File: config.mk
export PLATFORM = asap7
export DESIGN_NAME = counter_updown_nb
export DESIGN_NICKNAME = d
export VERILOG_FILES = /design/src/rtl/counter_updown_nb.sv
export SDC_FILE = /design/constraint.sdc
export NUM_CORES = 1
export LEC_CHECK = 0
export BUFFER_PORTS_ARGS = -buffer_cell BUFx2_ASAP7_75t_R
export CORE_MARGIN = 0.75
export CORE_UTILIZATION = 54
export CORNER = BC
export DETAILED_ROUTE_END_ITERATION = 8
export GPL_TIMING_DRIVEN = 0
export PLACE_DENSITY = 0.91
export SLEW_MARGIN = 20
export SYNTH_ARGS = -nofsm -noshare
export SYNTH_HDL_FRONTEND = slang
export SYNTH_SLANG_ARGS = --single-unit
File: constraint.sdc
# times in ps, capacitances in fF
create_clock -name clk -period 240 [get_ports clk]
set_input_delay 60 -clock clk [delete_from_list [all_inputs] [get_ports clk]]
set_output_delay 60 -clock clk [all_outputs]
set_load 1 [all_outputs]
File: src/rtl/counter_updown_nb.sv
// Registered up/down counter with load, clear, wrap/saturate, carry pulse and sticky overflow.
// Latency: one clk edge to Q/Cout/OVF; TC is combinational from Q and up. No backpressure.
module counter_updown_nb #(
  parameter int          WIDTH    = 8,
  parameter bit          SATURATE = 1'b0,
  parameter int unsigned RST_VAL  = 0
) (
  input  logic             clk,
  input  logic             rst,
  input  logic             clr,
  input  logic             load,
  input  logic [WIDTH-1:0] D,
  input  logic             en,
  input  logic             up,
  output logic [WIDTH-1:0] Q,
  output logic             Cout,
  output logic             OVF,
  output logic             TC
);

  localparam logic [WIDTH-1:0] RST_Q = WIDTH'(RST_VAL);
  localparam logic [WIDTH:0]   ONE   = {{WIDTH{1'b0}}, 1'b1};

  logic [WIDTH-1:0] q_q, q_d;
  logic             cout_q, cout_d;
  logic             ovf_q, ovf_d;
  logic [WIDTH:0]   step;
  logic             boundary;

  // The extra MSB of the step result is the carry (up) or borrow (down).
  always_comb begin
    step = up ? ({1'b0, q_q} + ONE) : ({1'b0, q_q} - ONE);
    boundary = step[WIDTH];
  end

  always_comb begin
    q_d    = q_q;
    cout_d = 1'b0;
    ovf_d  = ovf_q;
    if (clr) begin
      q_d   = '0;
      ovf_d = 1'b0;
    end else if (load) begin
      q_d   = D;
      ovf_d = 1'b0;
    end else if (en) begin
      if (boundary) begin
        cout_d = 1'b1;
        ovf_d  = 1'b1;
        q_d    = SATURATE ? q_q : step[WIDTH-1:0];
      end else begin
        q_d = step[WIDTH-1:0];
      end
    end
  end

  always_ff @(posedge clk or posedge rst) begin
    if (rst) begin
      q_q    <= RST_Q;
      cout_q <= 1'b0;
      ovf_q  <= 1'b0;
    end else begin
      q_q    <= q_d;
      cout_q <= cout_d;
      ovf_q  <= ovf_d;
    end
  end

  assign Q    = q_q;
  assign Cout = cout_q;
  assign OVF  = ovf_q;
  assign TC   = up ? (&q_q) : ~(|q_q);

endmodule

==> flow_summary.ini, run 1 <==
[worst_setup_path]
cp.required_ps = 180
cp_max_fo = 4
critPathArrivalTime_ps = 177
path_class = reg -> out
r2r_slack_ps = 26
r2r_cells = 7
r2r-start = Q[1]
crit_start = Q[1]
end_kind = output pin
critPathLaunchType = register

[logic_synthesis]
ys_ff_latch = 10
yosys.area.top_type_share = 0.281
syn_inst = 107
ys_types = 31
yosysSeqAreaShare = 0.281
synth_ff_type = DFFASRHQNx1
yosysWarnings = 1
async_flop_share = 1.00
synth_area_leaders = DFFASRHQNx1 28%, AO21x1 9.1%, XNOR2x2 5.9%
avgSynthCellArea_sq_um = 0.126
synth_top_area_cell = DFFASRHQNx1
synth_area_sq_um = 13.5

[timing]
hold_ws_ps = 40.5
worstMarginPinSlew_ps = 62.3
relSlewSlack = 0.805
fmax_mhz = 4220
final_max_slew_viol_count = 0
period_needed_ps = 237
setup_violations = 0
rsz0062_at_grt = yes
hold_violations = 0
fin_crit_sh = 0.986
finalClockSkew_ps = 1.55

[floorplan]
die_h_microns = 6.50
core_area_sq_um = 24.1
die_w_microns = 6.50
pin_count = 25
start_util = 0.559
num_rows = 18
die_area_sq_um = 42.3

[drt]
num_vias = 1157
wire_per_inst_microns = 1.64
dr.pass1.iters = 4
wl_m3_microns = 166
routed_via_density = 6.25
routed-wl-m4_microns = 30
dr.first_iter.drc_count = 35
totalWireLength_microns = 303
m2_length_microns = 94
final_antenna_net_count = 0
drc = 0

[pwr]
power_density_nw_per_um2 = 12700
power.leakage_nw = 9.88
p_int_uw = 145
p_sw_uw = 78.8
peakVddDrop_uv = 4690
power_frac_comb = 0.483
seqPwrFrac = 0.251
p_clk_frac = 0.266
swShare = 0.352
total_power_uw = 224

[final_layout]
n_antenna_cell = 0
fill_cells = 115
layout.nets = 165
drive_above_1_share = 0.456
ff_latch_area_sq_um = 3.79
multi_input_area_sq_um = 8.21
syn2layout_area_growth_pct = 30.5

[clocking]
clock_sinks = 10
cts_tree = built
cts_buffer_depth = 2
cts_made_buffers = 3
htreeDepth = 1
cts_root_buf = BUFx2
clk_pin_slew_ps = 16
clock_latency_ps = 30

[place]
io_buffers = 23
place_congestion = 0.482
hpwl_microns = 218

[global_routing]
gr-usage-all-layers = 0.0907
grt_overflow = 0
grt_max_degree = 11
grt_pass1_wl_microns = 474
grt_pass1_vias = 1130

[min_path]
min_path_type = in -> async

[run]
cap_viol_max_count = 0

[status]
status = finished, final reports clean
## power by group through the flow
stage                     Combinational (mW)  Sequential [mW]  Clock (mW)
after detailed placement              0.0982           0.0583           0
final                                  0.108           0.0560      0.0595
after CTS                              0.103           0.0559      0.0586
after global routing                   0.112           0.0564      0.0623
after floorplan                       0.0805           0.0572           0
after global placement                0.0964           0.0582           0
## registers in the layout (all words and copies together) (netlist names)
name / flops
Cout: 1
Q: 8
OVF: 1
## worst max-delay path: stages (launching register included)
cell and delay [ps]:
DFFASRHQNx1 54, BUFx3 21, AND2x4 15, AND2x4 14
AO32x1 25, BUFx3 16
## cell usage after synthesis, types with 3 or more instances
cell type    instances
BUFx6f               3
INVx1               16
XNOR2x2              5
AO21x1              14
AND2x2               9
AO32x1               6
XOR2x2               4
NOR2x1               3
AND3x1               5
DFFASRHQNx1         10
OA21x2               3
OR4x1                3
OR3x1                3
## per-layer routing
layer | vias to the layer above | global-route usage | share of wire
M7 | - | 0 | 0
M3 | 83 | 0.201 | 0.55
M4 | 19 | 0.0292 | 0.099
M2 | 616 | 0.174 | 0.31
M5 | 0 | 0.0356 | 0.043
M1 | 439 | - | -
M6 | 0 | 0 | 0
## per-stage QoR
step                      instances  TNS (ps)  cell area, sq um  setup WS [ps]  utilization
after floorplan                 116         0              13.9           31.5            -
after global placement          175         0              16.6           8.68        0.688
after detailed placement        175         0              16.6           8.82        0.688
after CTS                       183         0              17.3          0.448        0.717
after global routing            185     -2.13              17.6          -2.13        0.729
final                           185         0              17.6           3.25        0.729
## final timing paths
path	to
hold / removal	Q[6]
max in group asynchronous	Q[1]
hold reg to reg	OVF
min in group clk	Cout
setup reg to reg	Q[6]
setup / recovery	TC
## layout make-up
type                            instances  area share
Timing Repair Buffer                   30       0.131
Tap cell                               36      0.0596
Tie cell                               10      0.0248
Buffer                                  6      0.0348
Multi-Input combinational cell         71       0.466
Clock buffer                            4      0.0224
Inverter                               18      0.0464
Sequential cell                        10       0.215
## cells by family (layout without fill, tap and decap cells)
family / count (synthesis) / after routing / share of synthesized area
AO/OA/AOI/OAI: 30 / 30 / 0.257
other: 1 / 10 / 0.00324
AND/OR/NAND/NOR: 30 / 30 / 0.207
XOR/XNOR: 10 / 10 / 0.120
buffers and inverters: 25 / 58 / 0.117
adder cells (fa/ha/maj): 1 / 1 / 0.0151
flip-flops: 10 / 10 / 0.281
## what timing repair did
action                     in CTS  in global routing
hold endpoints to repair        0                  0
hold buffers                    0                  0
resized for setup               0                  3
setup endpoints to repair       1                  1
pin swaps                       1                  3
setup buffers                   5                  2
## layout by cell type (no fill, tap or decap), types with 3 or more instances in the layout
cell          n
OA21x2        3
DFFASRHQNx1  10
OR4x1         3
AO21x1       14
XNOR2x2       5
BUFx2        27
AO32x1        6
XOR2x2        4
NOR2x1        3
OR3x1         3
AND2x2        7
AND3x1        5
BUFx3        10
INVx1        16
TIEHIx1      10
No activity file was read; power rests on OpenSTA's default activity.
==> run 2: changes to the inputs <==
--- a/config.mk
+++ b/config.mk
@@ -5,13 +5,13 @@
 export SDC_FILE = /design/constraint.sdc
 export NUM_CORES = 1
 export LEC_CHECK = 0
-export BUFFER_PORTS_ARGS = -buffer_cell BUFx2_ASAP7_75t_R
 export CORE_MARGIN = 0.75
-export CORE_UTILIZATION = 54
+export CORE_UTILIZATION = 55
 export CORNER = BC
 export DETAILED_ROUTE_END_ITERATION = 8
+export DONT_BUFFER_PORTS = 1
 export GPL_TIMING_DRIVEN = 0
-export PLACE_DENSITY = 0.91
+export PLACE_DENSITY = 0.83
 export SLEW_MARGIN = 20
 export SYNTH_ARGS = -nofsm -noshare
 export SYNTH_HDL_FRONTEND = slang
==> run 2 against run 1 <==
Net effect:
- worst hold slack worse by 11 ps
- non-clock buffer count is 26 lower
- clock-buffer cell count stayed put
==> flow_summary.ini, run 2 (synthesized netlist as in run 1, its figures left out) <==
[final_layout]
drive_above_1_share = 0.341
syn2layout_area_growth_pct = 15.6
fill_cells = 137
finalInstanceArea_sq_um = 15.6
layout_common_cells = 16 x INVx1, 14 x AO21x1, 10 x DFFASRHQNx1, 10 x TIEHIx1, 9 x AND2x2
largest_reg_flops = 8
n_antenna_cell = 0
layout.nets = 139
layout_commonest_cell = INVx1

[drt]
dr.first_iter.drc_count = 16
num_vias = 1052
wire_per_inst_microns = 1.60
drc = 0
totalWireLength_microns = 254
dr.pass1.iters = 2
m2_length_microns = 79
wl_m3_microns = 135
routed-wl-m4_microns = 22
final_antenna_net_count = 0
routed_via_density = 6.62

[timing]
rsz0062_at_grt = no
hold_violations = 0
relSlewSlack = 0.812
period_needed_ps = 232
worstMarginPinSlew_ps = 60.0
final_max_slew_viol_count = 0
finalClockSkew_ps = 1.46
fmax_mhz = 4310
fin_tns_setup_ps = 0
fin_crit_sh = 0.966
setup_violations = 0

[floorplan]
start_util = 0.565
num_rows = 18
pin_count = 25
die_h_microns = 6.45
core_area_sq_um = 23.9
die_w_microns = 6.45
die_area_sq_um = 41.7

[run]
cap_viol_max_count = 0

[clocking]
clock_latency_ps = 29
clock_sinks = 10
cts_tree = built
cts_buffer_depth = 2
cts_made_buffers = 3
ctsHoldBuffers = 0
cts_root_buf = BUFx2
clk_pin_slew_ps = 14
htreeDepth = 1

[global_routing]
grt_use_m3 = 0.175
grt_overflow = 0
grt.m2_usage = 0.151
top_usage_layer = M3
grt_max_degree = 11
gr-usage-all-layers = 0.0794
grt_pass1_wl_microns = 416
grt_pass1_vias = 936
use_m4 = 0.0305

[min_path]
min_path_type = in -> async

[worst_setup_path]
cp_max_fo = 6
end_kind = output pin
cp.required_ps = 180
path_class = reg -> out
critPathArrivalTime_ps = 172
r2r_slack_ps = 33
critical_path.slowest_cell = DFFASRHQNx1
slowest_delay_ps = 56
critPathLaunchType = register
crit_chain = INVx1 -> AND5x1 -> AO32x1 -> BUFx6f

[place]
place_congestion = 0.485
hpwl_microns = 197
io_buffers = 0
placed_area_sq_um = 14.9

[status]
status = finished, final reports clean

[pwr]
power.leakage_nw = 8.41
power_density_nw_per_um2 = 13100
peakVddDrop_uv = 6100
==> run 2: worst max-delay path, delay by kind of cell (launching register included) <==
kind	cells	cell delay [ps]
flops	1	56
buf+inv	2	34
simple gates	1	31
compound gates	1	21
==> run 2: stage by stage <==
stage	total power, mW	setup WS [ps]	std cells	utilization	hold WS (ps)
after floorplan	0.138	31.5	116	-	58.1
after global routing	0.211	2.65	159	0.653	30.0
after global placement	0.144	18.2	152	0.626	60.7
final	0.204	8.10	159	0.653	29.2
after CTS	0.204	8.77	159	0.653	30.2
after detailed placement	0.145	17.8	152	0.626	60.2
==> run 2: layout make-up <==
type	count	area, sq um	area share
inverters	18	0.816	0.0523
flip-flops and latches	10	3.79	0.243
plain buffers	7	0.758	0.0486
tie cells	10	0.437	0.0280
clock buffers	4	0.394	0.0252
well taps	36	1.05	0.0673
repair buffers	3	0.262	0.0168
multi-input cells	71	8.09	0.519
==> run 2: path summary, 6_finish.rpt <==
path,startpoint,depth (start not counted),endpoint
max in group asynchronous,rst,1,Q[0]
min in group clk,D[1],1,Q[1]
worst max-delay path,Q[5],4,TC
worst min register to register,OVF,3,OVF
worst max register to register,Q[1],6,Q[6]
worst min-delay path,rst,1,Q[4]
==> run 2: repair_timing <==
item,in CTS,in global routing
setup endpoints to repair,1,0
setup buffers,3,0
resized for setup,0,0
==> run 2: per-layer routing <==
metal  part of all wire  vias to the layer above
M1                    -                      387
M3                 0.53                       87
M4                0.087                       25
M5                0.071                        0
M6                    0                        0
M2                 0.31                      553
M7                    0                        -
==> run 2: power breakdown <==
group          leakage (nW)  total [mW]  internal (mW)  switching [mW]
Combinational          7.06      0.0910         0.0490          0.0420
Sequential             1.07      0.0558         0.0492         0.00663
Clock                 0.283      0.0572         0.0353          0.0218
Total                  8.41       0.204          0.133          0.0705
==> run 3: changes to the inputs <==
--- a/config.mk
+++ b/config.mk
@@ -12,6 +12,7 @@
 export DONT_BUFFER_PORTS = 1
 export GPL_TIMING_DRIVEN = 0
 export PLACE_DENSITY = 0.83
+export REMOVE_ABC_BUFFERS = 1
 export SLEW_MARGIN = 20
 export SYNTH_ARGS = -nofsm -noshare
 export SYNTH_HDL_FRONTEND = slang
==> run 3 against run 2 <==
Net effect:
- cell count is 5.7% lower
- sequential cell count unchanged
- total power decreased by 15%
- critical endpoint unchanged
- clock-buffer cell count shrank 1
- design area down 6.5%
- combinational power decreased by 17%
- clock skew is 0.35 ps higher
==> flow_summary.ini, run 3 (synthesized netlist as in run 1, its figures left out) <==
[timing]
rsz0062_at_grt = no
period_needed_ps = 233
fin_crit_sh = 0.970
final_max_slew_viol_count = 0
finalClockSkew_ps = 1.82
setup_violations = 0
fmax_mhz = 4300
worstMarginPinSlew_ps = 62.7
fin_ws_ps = 7.30
relSlewSlack = 0.804
hold_violations = 0
fin_tns_setup_ps = 0

[final_layout]
largest_reg_flops = 8
syn2layout_area_growth_pct = 7.99
layout_common_cells = 16 x INVx1, 14 x AO21x1, 10 x DFFASRHQNx1, 10 x TIEHIx1, 9 x AND2x2
layout_commonest_cell = INVx1
layout.nets = 131
drive_above_1_share = 0.289
n_antenna_cell = 0

[worst_setup_path]
end_kind = output pin
critical_path.slowest_cell = DFFASRHQNx1
path_buf_inv = 0
critPathArrivalTime_ps = 173
cp.required_ps = 180
slowest_delay_ps = 63
r2r_slack_ps = 22
crit_chain = FAx1 -> AO21x1 -> AO32x1
path_class = reg -> out
cpLargestDelayFamily = flip-flops
critPathLaunchType = register
cp_max_fo = 7

[place]
hpwl_microns = 195
io_buffers = 0
place_ws_ps = 21.0
place_congestion = 0.475

[clocking]
ctsResizeCount = 0
cts_buffer_depth = 2
cts_tree = built
clk_pin_slew_ps = 14
cts_root_buf = BUFx2
clock_sinks = 10
cts_made_buffers = 3
clock_latency_ps = 29
htreeDepth = 1

[floorplan]
core_area_sq_um = 23.9
die_area_sq_um = 41.7
start_util = 0.565
pin_count = 25
num_rows = 18
die_w_microns = 6.45
die_h_microns = 6.45

[run]
cap_viol_max_count = 0

[drt]
routed-wl-m4_microns = 25
drc = 0
dr.first_iter.drc_count = 16
num_vias = 1022
routed_via_density = 6.81
totalWireLength_microns = 254
routed.top_layer = M5
dr.pass1.iters = 4
wl_m3_microns = 127
m2_length_microns = 87
final_antenna_net_count = 0
wire_per_inst_microns = 1.69

[status]
status = finished, final reports clean

[min_path]
min_path_type = in -> reg

[global_routing]
grt_max_degree = 20
grt_pass1_vias = 986
grt_pass1_wl_microns = 417
gr-usage-all-layers = 0.0778
grt_overflow = 0

[pwr]
power_density_nw_per_um2 = 11900
peakVddDrop_uv = 3890
power.leakage_nw = 7.37
[run 3: power by group]
part | switching, mW | total, mW | internal [mW]
clock network | 0.0206 | 0.0375 | 0.0168
logic | 0.0320 | 0.0751 | 0.0431
registers | 0.0111 | 0.0603 | 0.0492
total | 0.0637 | 0.173 | 0.109
[run 3: final cells by class]
type                            instances  area (sq um)
Inverter                               18         0.816
Clock buffer                            3         0.219
Multi-Input combinational cell         71          8.09
Tie cell                               10         0.437
Timing Repair Buffer                    2         0.175
Tap cell                               36          1.05
Sequential cell                        10          3.79
Fill cell                             139          9.30
[run 3: timing repair]
| item | CTS | global route |
|---|---|---|
| hold buffers | 0 | 0 |
| setup endpoints to repair | 0 | 1 |
| setup buffers | 0 | 2 |
[run 3: worst paths after layout]
check | cells after the start | to | from
worst min-delay path | 1 | Cout | en
max in group asynchronous | 1 | Q[7] | rst
worst max-delay path | 3 | TC | Q[0]
min in group asynchronous | 1 | Q[6] | rst
worst max register to register | 6 | Q[6] | Q[0]
worst min register to register | 3 | OVF | OVF
[run 3: metrics by stage]
step	total power, mW	utilization	cells	instance area (sq um)	hold slack [ps]
3_5_place_dp	0.135	0.594	145	14.2	59.9
3_3_place_gp	0.133	0.594	145	14.2	59.8
5_1_grt	0.179	0.611	150	14.6	27.8
6_report	0.173	0.611	150	14.6	29.3
2_1_floorplan	0.128	-	109	13.1	58.1
4_1_cts	0.171	0.603	148	14.4	28.2
[run 3: metal layers]
layer	track usage	vias up
M5	0.0243	0
M3	0.168	79
M2	0.163	555
M1	-	370
M6	0	0
M7	0	-
M4	0.0214	18
